<file path="config.mk">
export PLATFORM = asap7
export DESIGN_NAME = updown_accum_4bit
export DESIGN_NICKNAME = d
export VERILOG_FILES = /design/src/rtl/updown_accum_4bit.sv
export SDC_FILE = /design/constraint.sdc
export NUM_CORES = 1
export LEC_CHECK = 0
export BUFFER_PORTS_ARGS = -buffer_cell BUFx2_ASAP7_75t_R
export CAP_MARGIN = 20
export CORE_MARGIN = 1
export CORE_UTILIZATION = 40
export CORNER = WC
export DETAILED_ROUTE_END_ITERATION = 10
export PLACE_DENSITY = 0.7
export SKIP_LAST_GASP = 1
export SYNTH_ARGS = -nofsm -noshare
export SYNTH_HDL_FRONTEND = slang
export SYNTH_SLANG_ARGS = --single-unit
export TNS_END_PERCENT = 20
</file>
<file path="constraint.sdc">
# times in ps, capacitances in fF
create_clock -name clk -period 1235 [get_ports clk]
set_clock_uncertainty 20 [all_clocks]
set_input_delay 0 -clock clk [delete_from_list [all_inputs] [get_ports clk]]
set_output_delay 0 -clock clk [all_outputs]
set_load 5 [all_outputs]
</file>
<file path="src/rtl/updown_accum_4bit.sv">
// Up/down accumulator with load, carry-out and signed-overflow flags.
// Handshaked on both sides: one command per accept/exec/result cycle.
module updown_accum_4bit #(
  parameter int WIDTH = 4
) (
  input  logic             clk,
  input  logic             rst,
  input  logic             in_valid,
  output logic             in_ready,
  input  logic [WIDTH-1:0] b,
  input  logic             m,
  input  logic             ld,
  output logic             out_valid,
  input  logic             out_ready,
  output logic [WIDTH-1:0] acc,
  output logic             cout,
  output logic             ovf
);

  typedef enum logic [1:0] {
    IDLE   = 2'd0,
    EXEC   = 2'd1,
    RESULT = 2'd2
  } state_t;

  state_t state;
  state_t state_next;

  logic             accept;
  logic [WIDTH-1:0] b_p0;
  logic             m_p0;
  logic             ld_p0;
  logic [WIDTH+1:0] alu_p1;

  // Returns {ovf, cout, sum}. Subtract is acc + ~b + 1, so cout=1 means no borrow.
  function automatic logic [WIDTH+1:0] alu_calc(
    input logic [WIDTH-1:0] a,
    input logic [WIDTH-1:0] opnd_b,
    input logic             add,
    input logic             load
  );
    logic [WIDTH-1:0] opnd;
    logic [WIDTH:0]   sum;
    logic             of;
    opnd = add ? opnd_b : ~opnd_b;
    sum  = {1'b0, a} + {1'b0, opnd} + {{WIDTH{1'b0}}, ~add};
    of   = (a[WIDTH-1] == opnd[WIDTH-1]) && (sum[WIDTH-1] != a[WIDTH-1]);
    if (load) begin
      return {2'b00, opnd_b};
    end
    return {of, sum};
  endfunction

  assign in_ready  = (state == IDLE) && !rst;
  assign out_valid = (state == RESULT);
  assign accept    = in_valid && in_ready;
  assign alu_p1    = alu_calc(acc, b_p0, m_p0, ld_p0);

  always_ff @(posedge clk or posedge rst) begin
    if (rst) begin
      state <= IDLE;
    end else begin
      state <= state_next;
    end
  end

  always_comb begin
    state_next = state;
    unique case (state)
      IDLE:    if (accept) state_next = EXEC;
      EXEC:    state_next = RESULT;
      RESULT:  if (out_ready) state_next = IDLE;
      default: state_next = IDLE;
    endcase
  end

  // Stage p0: command capture, only on the accept edge.
  always_ff @(posedge clk) begin
    if (accept) begin
      b_p0  <= b;
      m_p0  <= m;
      ld_p0 <= ld;
    end
  end

  // Stage p1: architectural result, written only in EXEC.
  always_ff @(posedge clk or posedge rst) begin
    if (rst) begin
      acc  <= '0;
      cout <= 1'b0;
      ovf  <= 1'b0;
    end else if (state == EXEC) begin
      acc  <= alu_p1[WIDTH-1:0];
      cout <= alu_p1[WIDTH];
      ovf  <= alu_p1[WIDTH+1];
    end
  end

endmodule

</file>
* After elaboration in Yosys (flattened, before gate mapping)
Index checks and enable logic that the tools add are counted.
** Word-level totals
- Register bits after elaboration :: 14
- Input port bits :: 10
- Word-level logic and storage cells :: 30
** Cells by class
- Add/subtract/negate cells :: 2
- Eq/ne operators :: 6
- Muxes and demuxes :: 7
- Bitwise gates (word level) :: 2
- Reduce and logical (&&, ||, !) cells :: 6
** Operators with widths (count)
- $mux 6 :: 2
- $pmux 2 s3 :: 1
- $add 4x4->5 :: 1
- $add 5x1->5 :: 1
- $mux 2 :: 2
- $mux 4 :: 1
- $not 4->4 :: 1
- $logic_and 1x1->1 :: 3
- $eq 2x1->1 const B :: 1
- $eq 2x2->1 const B :: 1
- $logic_not 2->1 :: 1
- $ne 2x1->1 const B :: 1
- $ne 2x2->1 const B :: 1
- $reduce_and 2->1 :: 1
- $eq 1x1->1 :: 1
- $logic_not 1->1 :: 1
- $mux 1 :: 1
- $ne 1x1->1 :: 1
- $not 1->1 :: 1

* Longest topological paths before layout
Gate-level depths: netlist of the first run.
- Depth after elaboration :: 7
- Mapped depth :: 11
- Gate-level depth less buffers :: 10

* Least setup slack after synthesis of the first run
OpenSTA, ideal clock, no wires.
- Path type :: register to register
- Start point :: register b_p0[0]
- End point :: register acc[2]
- Data arrival time :: 423.8 ps
- Required time :: 1180.3 ps
- Path slack :: 756.5 ps
- Stages on the path, launching flop included :: 11
- Buffers on the path :: 0
- Period minus slack after synthesis :: 478.5 ps
- Cells stage by stage :: DFFHQNx1 -> INVx1 -> AND2x2 -> NOR2x1 -> FAx1 -> XOR2x2 -> INVx1 -> AND3x1 -> AO21x1 -> AO32x1 -> AO21x1
** Between the ends
- Longest elaborated chain between the ends :: 5
** Ends and longest elaborated chain
- start, declared :: line 30 : logic [WIDTH-1:0] b_p0;
- start signal, assigned :: line 80 : b_p0 <= b;
- $not 4->4 :: line 45 : opnd = add ? opnd_b : ~opnd_b;
- $mux 4 (*) :: line 45
- $add 4x4->5 (*) :: line 46 : sum = {1'b0, a} + {1'b0, opnd} + {{WIDTH{1'b0}}, ~add};
- $add 5x1->5 (*) :: line 46
- $mux 6 (*) :: line 51 : return {of, sum};
- end signal, assigned :: line 93 : acc <= alu_p1[WIDTH-1:0];
- end, declared :: line 15 : output logic [WIDTH-1:0] acc,
Mark *: on every way between the ends. The rest lies on a longest branch, timed or not.
A chain may end at the register's enable or synchronous reset.

* Final worst setup path of the first run
- Start point :: register m_p0
- End point :: register acc[2]
** Between the ends
- Longest elaborated chain between the ends :: 4
** Ends and longest elaborated chain
- start, declared :: line 31 : logic m_p0;
- start signal, assigned :: line 81 : m_p0 <= m;
- $mux 4 :: line 45
- $add 4x4->5 :: line 46
- $add 5x1->5 (*) :: line 46
- $mux 6 (*) :: line 51
Marks and branches as above.

==> results of run 1 <==
==> stage by stage <==
| step | setup WS (ps) | cell area, um2 | std cells | util (%) |
|---|---|---|---|---|
| 2_1_floorplan | 756 | 13.7 | 108 | - |
| 3_3_place_gp | 717 | 15.5 | 163 | 47.8 |
| 3_5_place_dp | 702 | 15.5 | 163 | 47.8 |
| 4_1_cts | 701 | 17.8 | 193 | 54.9 |
| 5_1_grt | 687 | 17.8 | 193 | 54.9 |
| 6_report | 701 | 17.8 | 193 | 54.9 |
==> logic make-up after synthesis <==
group                      share of synthesized area (%)
AOI/OAI and AO/OA                                   23.2
xor gates and xnor gates                            7.29
adders and majority gates                           3.48
and+or+nand+nor                                     20.1
DFF                                                 35.7
buffers and inverters                               9.90
other                                              0.326
==> routing by layer <==
metal  vias up  global-route usage (%)
M5           0                    2.91
M2         567                    11.8
M7           -                       0
M6           0                       0
M3          44                    11.0
M1         425                       -
M4          10                    2.17
==> sequential cells by signal, summed over array words and instances (netlist names) <==
name,count
ld_p0,1
cout,1
b_p0,4
ovf,1
state,2
m_p0,1
acc,4
==> placed cells by master, fill, tap and decap left out, types with 2 or more instances in the layout <==
master / n
AND2x2: 4
NOR2x1: 11
BUFx2: 46
DFFASRHQNx1: 8
AND3x1: 4
XOR2x2: 3
OAI21x1: 3
MAJx2: 2
OR3x1: 3
OA211x2: 3
INVx1: 12
AO32x1: 2
OR4x1: 2
AOI21x1: 3
XNOR2x2: 2
NAND2x1: 3
DFFHQNx1: 6
AO21x1: 15
TIEHIx1: 8
==> power by group <==
part	internal [mW]	switching (mW)
registers	0.0151	0.00592
clock network	0.00407	0.00358
logic	0.0193	0.0180
total	0.0385	0.0275
==> Yosys cell counts <==
master,n
AND2x2,4
AND2x4,1
AND3x1,4
AO21x1,15
AO21x2,1
AO22x1,1
AO32x1,2
AOI211x1,1
AOI21x1,3
BUFx12f,1
BUFx3,1
BUFx6f,2
DFFASRHQNx1,8
DFFHQNx1,6
FAx1,1
INVx1,12
INVx2,1
INVx5,1
MAJx2,2
NAND2x1,3
NOR2x1,11
NOR3x1,1
OA211x2,3
OA21x2,1
OAI21x1,3
OR3x1,3
OR4x1,2
TIEHIx1,1
XNOR2x1,1
XNOR2x2,2
XOR2x2,3
==> area by class of cell <==
cell class	count	area share, %
sequential	14	26.8
clock buffer	4	2.21
multi-input combinational	68	40.7
inverter	14	3.85
tie	8	1.96
timing repair buffer	43	17.6
tap	42	6.87
==> worst max-delay path, cell delays in order (launching register included) <==
cell and delay (ps):
DFFHQNx1 150, XNOR2x2 87, FAx1 56, XOR2x2 61, INVx1 17, AND3x1 36, AO21x1 24, AO32x1 35
AO21x1 24
==> path summary, 6_finish.rpt <==
path                                        end  cells past startpoint
min in group clk           state[0]$_DFFE_PP0P_                      4
max in group asynchronous    acc[2]$_DFFE_PP0P_                      5
hold / removal                 cout$_DFFE_PP0P_                      5
setup reg to reg             acc[2]$_DFFE_PP0P_                      8
setup / recovery             acc[2]$_DFFE_PP0P_                      8
hold reg to reg                cout$_DFFE_PP0P_                      1
==> what timing repair did <==
item                      in CTS  in global routing
resized for setup              0                  0
hold buffers                  26                  0
hold endpoints to repair      16                  0
==> flow_summary.yaml, run 1 <==
sta:
  slew_viol_final: 0
  relSlewSlack_pct: 49.5
  tightest_slew_ps: 162
  final-setup-viol-count: 0
  fmax_ghz: 1.87
  hold_slack_ps: 5.88
  hold_violations: 0
  min_period_ps: 534
  setup_tns_ps: 0
  finalCritPeriodShare_pct: 43.2
  rsz0062_at_grt: "false"
floorplanning:
  die_w_um: 7.79
  initial_utilization_pct: 41.3
  fp.dieH_um: 7.79
  row_count: 21
  die-area_um2: 60.6
  boundaryPins: 18
  core_um2: 32.5
pwr:
  max-vdd-ir-drop_mv: 1.78
  finalPower_mw: 0.0661
  leakagePower_nw: 176
  p_per_area_nw_per_um2: 3710
finish:
  antenna-diode-count: 0
  fill_cells: 179
  area_growth_pct: 33.0
  regArea_um2: 4.78
  multi_input_area_um2: 7.25
  nNetsFinal: 163
  drive_above_1_share_pct: 43.7
detailed_routing:
  wl_per_cell_um: 1.24
  m4_length_um: 20
  vias_per_cell: 5.42
  drc_errors: 0
  num_vias: 1046
  highest_layer: "M5"
  m2_length_um: 93
  detail-route-antenna-nets: 0
  drt_wl_total_um: 239
  dr_wl_m3_um: 115
  first_iter_violations: 15
  firstDrtPassIters: 4
logic_synthesis:
  ys_seq_area_share_pct: 35.7
  synth_area_um2: 13.4
  synth-seq-cells: 14
  yosysTopAreaCellShare_pct: 22.6
  yosys_warnings: 1
  synth_area_leaders: "DFFASRHQNx1, DFFHQNx1, AO21x1"
  netlist_instances: 101
  synth.distinct_cells: 31
  synth_top_area_cell: "DFFASRHQNx1"
  avgSynthCellArea_um2: 0.133
placement:
  hpwl_um: 172
  place_congestion: 0.469
  portBuffers: 17
global_route:
  grt_pass1_wl_um: 432
  grt_overflow: 0
  grt_max_degree: 14
  grt_pass1_vias: 1051
  grt_usage_pct: 5.64
worst_hold_path:
  hold_class: "primary input to async pin"
clock_network:
  cts_setup_buffers: 0
  cts_num_sinks: 14
  clk_path_buf_depth: 2
  clock_latency_ps: 64
  cts_made_buffers: 3
  htreeDepth: 1
  clock-root-buffer: "BUFx2"
  path_clk_slew_ps: 42
  cts_tree: "built"
worst_setup_path:
  cp-start-kind: "flop"
  cp_max_fo: 9
  crit_path_start: "m_p0$_DFFE_PP_"
  r2r_setup_slack_ps: 701
  worst-endpoint-required_ps: 1256
  arrival_ps: 555
  crit_type: "flop to flop"
  r2r-start: "m_p0$_DFFE_PP_"
  end_kind: "flop"
run_status:
  outcome: "finished, final reports clean"
run:
  max_cap_violations: 0
No activity file was read; power rests on OpenSTA's default activity.
==> run 2, diff against run 1 <==
==> constraint.sdc (replaced) <==
# times in ps, capacitances in fF
create_clock -name clk -period 530 [get_ports clk]
set_clock_uncertainty 20 [all_clocks]
set_input_delay 0 -clock clk [delete_from_list [all_inputs] [get_ports clk]]
set_output_delay 0 -clock clk [all_outputs]
set_load 5 [all_outputs]
==> run 2 against run 1 <==
Clock power grew 130%; sequential share of layout area down 0.33 points; critical path depth grew 1.
==> flow_summary.yaml, run 2 (synthesis results as in run 1) <==
run_status:
  outcome: "finished, final reports clean"
global_route:
  top_usage_layer: "M3"
  grt_use_m2_pct: 10.9
  grt_pass1_wl_um: 426
  grt_max_degree: 14
  grt_pass1_vias: 1030
  grt_overflow: 0
  grt_util_m3_pct: 11.5
  grt_usage_pct: 5.65
  grt.m4_usage_pct: 2.66
run:
  max_cap_violations: 0
clock_network:
  cts_tree: "built"
  cts_made_buffers: 3
  htreeDepth: 1
  clk_path_buf_depth: 2
  cts_num_sinks: 14
  clock-root-buffer: "BUFx2"
  clock_latency_ps: 65
  path_clk_slew_ps: 44
worst_setup_path:
  arrival_ps: 526
  cp-start-kind: "flop"
  worst-endpoint-required_ps: 569
  max_stage_delay_ps: 122
  path_cells: "AND2x2, NOR2x1, FAx1, XOR2x2, INVx1, AND3x1, AO21x1, AO32x1, AO21x1"
  end_kind: "flop"
  crit_type: "flop to flop"
  cp_top_family: "flip-flops"
  crit_path_frequent_cell: "AO21x1"
  critPathBufInv: 1
  slowest_stage: "DFFASRHQNx1"
  cp_max_fo: 5
finish:
  final_cell_area_um2: 18.0
  area_growth_pct: 34.6
  drive_above_1_share_pct: 44.8
  antenna-diode-count: 0
  final_common_cell: "BUFx2"
  biggestRegsByFlops: "acc (4), b_p0 (4), state (2)"
  mostFrequentLayoutCells: "BUFx2, AO21x1, INVx1"
  nNetsFinal: 166
  fin_util_pct: 55.6
pwr:
  leakagePower_nw: 178
  p_per_area_nw_per_um2: 8570
  max-vdd-ir-drop_mv: 5.89
sta:
  min_period_ps: 487
  tightest_slew_ps: 139
  hold_violations: 0
  relSlewSlack_pct: 56.6
  final-setup-viol-count: 0
  fmax_ghz: 2.05
  worst_slack_ps: 42.8
  slew_viol_final: 0
  finalCritPeriodShare_pct: 91.9
  setup_tns_ps: 0
  rsz0062_at_grt: "false"
  hold_slack_ps: 5.88
placement:
  dp_slack_ps: 44.0
  hpwl_um: 180
  dpl_cell_area_um2: 15.7
  place_congestion: 0.467
  portBuffers: 17
floorplanning:
  die_w_um: 7.79
  die-area_um2: 60.6
  core_um2: 32.5
  boundaryPins: 18
  fp.dieH_um: 7.79
  row_count: 21
  initial_utilization_pct: 41.3
detailed_routing:
  wl_per_cell_um: 1.25
  detail-route-antenna-nets: 0
  drt_wl_total_um: 245
  num_vias: 1027
  first_iter_violations: 17
  drc_errors: 0
  vias_per_cell: 5.24
  firstDrtPassIters: 3
worst_hold_path:
  hold_class: "primary input to async pin"
-- run 2: cell types whose count changed in the layout (fill, tap and decap cells not counted), sizes merged --
cell and change:
BUF +3
-- run 2: tightest hold or removal path, cell delays in order --
cell and delay, ps:
BUFx2 23, BUFx2 26, BUFx2 26, INVx1 16
BUFx2 47
-- run 2: final cells by class --
cell class | count | area [um2]
Clock buffer | 4 | 0.394
Fill cell | 180 | 14.4
Sequential cell | 14 | 4.78
Tie cell | 8 | 0.350
Inverter | 14 | 0.685
Tap cell | 42 | 1.22
Multi-Input combinational cell | 68 | 7.25
Timing Repair Buffer | 46 | 3.35
-- run 2: path summary, 6_finish.rpt --
check	from	slack, ps	to	cells past startpoint
setup / recovery	acc[0]$_DFFE_PP0P_	43	acc[2]$_DFFE_PP0P_	9
max in group asynchronous	rst	454	acc[1]$_DFFE_PP0P_	5
min in group clk	in_valid	11	state[0]$_DFFE_PP0P_	4
setup reg to reg	acc[0]$_DFFE_PP0P_	43	acc[2]$_DFFE_PP0P_	9
hold reg to reg	cout$_DFFE_PP0P_	62	cout$_DFFE_PP0P_	1
hold / removal	rst	6	cout$_DFFE_PP0P_	5
-- run 2: power breakdown --
part           total (mW)  internal (mW)  switching, mW
Combinational      0.0895         0.0457         0.0437
Clock              0.0178        0.00948        0.00831
Sequential         0.0473         0.0353         0.0120
-- run 2: stage by stage --
| step | total power [mW] | instances |
|---|---|---|
| after floorplan | 0.125 | 108 |
| after global placement | 0.132 | 166 |
| after detailed placement | 0.134 | 166 |
| after CTS | 0.155 | 196 |
| after global routing | 0.162 | 196 |
| final | 0.155 | 196 |
-- run 2: per-layer routing --
| metal | wire, um | share of wire [%] |
|---|---|---|
| M7 | 0 | 0 |
| M3 | 122 | 50 |
| M4 | 19 | 7.8 |
| M2 | 93 | 38 |
| M5 | 10 | 4.1 |
| M6 | 0 | 0 |
-- run 2: repair_timing --
action,in CTS,in global routing
setup buffers,0,0
endpoints found under the hold margin,16,0
resized for setup,0,0
hold buffers,26,0
==> run 3, diff against run 2 <==
--- a/config.mk
+++ b/config.mk
@@ -7,9 +7,11 @@
 export LEC_CHECK = 0
 export BUFFER_PORTS_ARGS = -buffer_cell BUFx2_ASAP7_75t_R
 export CAP_MARGIN = 20
+export CORE_ASPECT_RATIO = 2
 export CORE_MARGIN = 1
 export CORE_UTILIZATION = 40
 export CORNER = WC
+export CTS_BUF_LIST = BUFx8_ASAP7_75t_R
 export DETAILED_ROUTE_END_ITERATION = 10
 export PLACE_DENSITY = 0.7
 export SKIP_LAST_GASP = 1
==> run 3 against run 2 <==
Register-to-register slack gained 6 ps; largest cell class unchanged; critical endpoint unchanged; utilization grew 0.43 points; sequential power is essentially flat; total power grew 3.1%; first-iteration DRC count grew 88%; largest power group unchanged; maximum frequency grew 1.3%.
==> flow_summary.yaml, run 3 (synthesis results as in run 1) <==
worst_setup_path:
  crit_end: "acc[2]$_DFFE_PP0P_"
  worstRegToRegCells: 9
  worst-endpoint-required_ps: 565
  r2r_setup_slack_ps: 49
  crit_path_start: "acc[0]$_DFFE_PP0P_"
  crit_type: "flop to flop"
  cp_max_fo: 5
  arrival_ps: 516
  r2r_end: "acc[2]$_DFFE_PP0P_"
  end_kind: "flop"
  cp-start-kind: "flop"
  r2r-start: "acc[0]$_DFFE_PP0P_"
detailed_routing:
  detail-route-antenna-nets: 0
  firstDrtPassIters: 2
  drc_errors: 0
  wl_per_cell_um: 1.24
  drt_wl_total_um: 260
  vias_per_cell: 4.98
  num_vias: 1041
  first_iter_violations: 32
floorplanning:
  row_count: 30
  boundaryPins: 18
  die_w_um: 6.09
  die-area_um2: 62.0
  initial_utilization_pct: 40.8
  fp.dieH_um: 10.2
  core_um2: 32.8
pwr:
  finalPower_mw: 0.159
  seq_power_share_pct: 29.8
  combPwrFrac_pct: 55.3
  power.switching_mw: 0.0647
  leakagePower_nw: 177
  power_frac_clock_pct: 15.0
  p_per_area_nw_per_um2: 8680
  max-vdd-ir-drop_mv: 2.72
  p_int_mw: 0.0946
  sw_frac_of_total_pct: 40.6
run_status:
  outcome: "finished, final reports clean"
sta:
  hold_slack_ps: 3.56
  fmax_ghz: 2.08
  min_period_ps: 481
  worst_slack_ps: 49.0
  finalCritPeriodShare_pct: 90.8
  slew_viol_final: 0
  relSlewSlack_pct: 55.9
  hold_violations: 0
  rsz0062_at_grt: "false"
  final-setup-viol-count: 0
  setup_tns_ps: 0
  tightest_slew_ps: 141
run:
  max_cap_violations: 0
placement:
  dpl_cell_area_um2: 16.3
  place_congestion: 0.528
  dp_slack_ps: 51.7
  hpwl_um: 184
  portBuffers: 17
  dp_cells: 184
finish:
  mostFrequentLayoutCells: "BUFx2, AO21x1, INVx1"
  fin_util_pct: 56.0
  final_common_cell: "BUFx2"
  layout.cells.non_filler: 209
  final_cell_area_um2: 18.4
  antenna-diode-count: 0
  biggestRegsByFlops: "acc (4), b_p0 (4), state (2)"
  fill_cells: 197
  area_growth_pct: 37.1
  nNetsFinal: 161
  drive_above_1_share_pct: 42.3
global_route:
  grt_max_degree: 14
  grt_pass1_vias: 1011
  grt_usage_pct: 5.70
  grt_pass1_wl_um: 429
  grt_overflow: 0
worst_hold_path:
  hold_class: "primary input to async pin"
clock_network:
  cts_num_sinks: 14
  path_clk_slew_ps: 18
  htreeDepth: 1
  clock-root-buffer: "BUFx8"
  clk_path_buf_depth: 2
  cts_made_buffers: 3
  cts_tree: "built"
  clock_latency_ps: 62
run 3: changes by cell type in the layout (fill, tap and decap cells not counted), sizes merged:
cell / change
INV: +1
BUF: -6
run 3: what timing repair did:
item                                   CTS  global route
setup buffers                            0             0
hold buffers                            21             0
resized for setup                        0             0
endpoints found under the hold margin   16             0
run 3: worst min-delay path by stage:
stage | from | endpoint | slack [ps] | cells past startpoint
2_1_floorplan | rst | acc[0]$_DFFE_PP0P_ | -20 | 1
5_1_grt | m | m_p0$_DFFE_PP_ | 6 | 4
4_1_cts | b[0] | b_p0[0]$_DFFE_PP_ | 5 | 4
6_report | rst | acc[0]$_DFFE_PP0P_ | 4 | 5
3_3_place_gp | rst | cout$_DFFE_PP0P_ | 15 | 2
3_5_place_dp | rst | cout$_DFFE_PP0P_ | 15 | 2
run 3: cell type report:
cell class / instances / area (um2) / share of cell area, %
well taps: 60 / 1.75 / 9.52
tie cells: 8 / 0.350 / 1.90
flip-flops and latches: 14 / 4.78 / 26.0
repair buffers: 41 / 2.99 / 16.3
clock buffers: 3 / 0.525 / 2.86
clock inverters: 1 / 0.0437 / 0.238
inverters: 14 / 0.685 / 3.73
multi-input cells: 68 / 7.25 / 39.4
run 3: power groups by stage:
stage	combinational (mW)	clock (mW)	sequential [mW]
after floorplan	0.0807	0	0.0438
after global placement	0.0857	0	0.0478
after detailed placement	0.0860	0	0.0478
after CTS	0.0885	0.0238	0.0474
after global routing	0.0924	0.0248	0.0481
final	0.0881	0.0239	0.0475
run 3: worst max-delay path, cell delays in order (launching register included):
cell and delay [ps]:
DFFASRHQNx1 115, AND2x2 52, NOR2x1 24, FAx1 40, XOR2x2 71, INVx1 15
AND3x1 25, AO21x1 32, AO32x1 46, AO21x1 34
run 3: routing by layer:
layer / global-route usage, % / wire length, um / vias to the layer above / share of wire (%)
M7: 0 / 0 / - / 0
M6: 0 / 0 / 0 / 0
M5: 2.40 / 10 / 0 / 3.8
M4: 1.99 / 19 / 12 / 7.3
M3: 12.8 / 145 / 43 / 56
M2: 10.3 / 85 / 566 / 33
M1: - / - / 420 / -
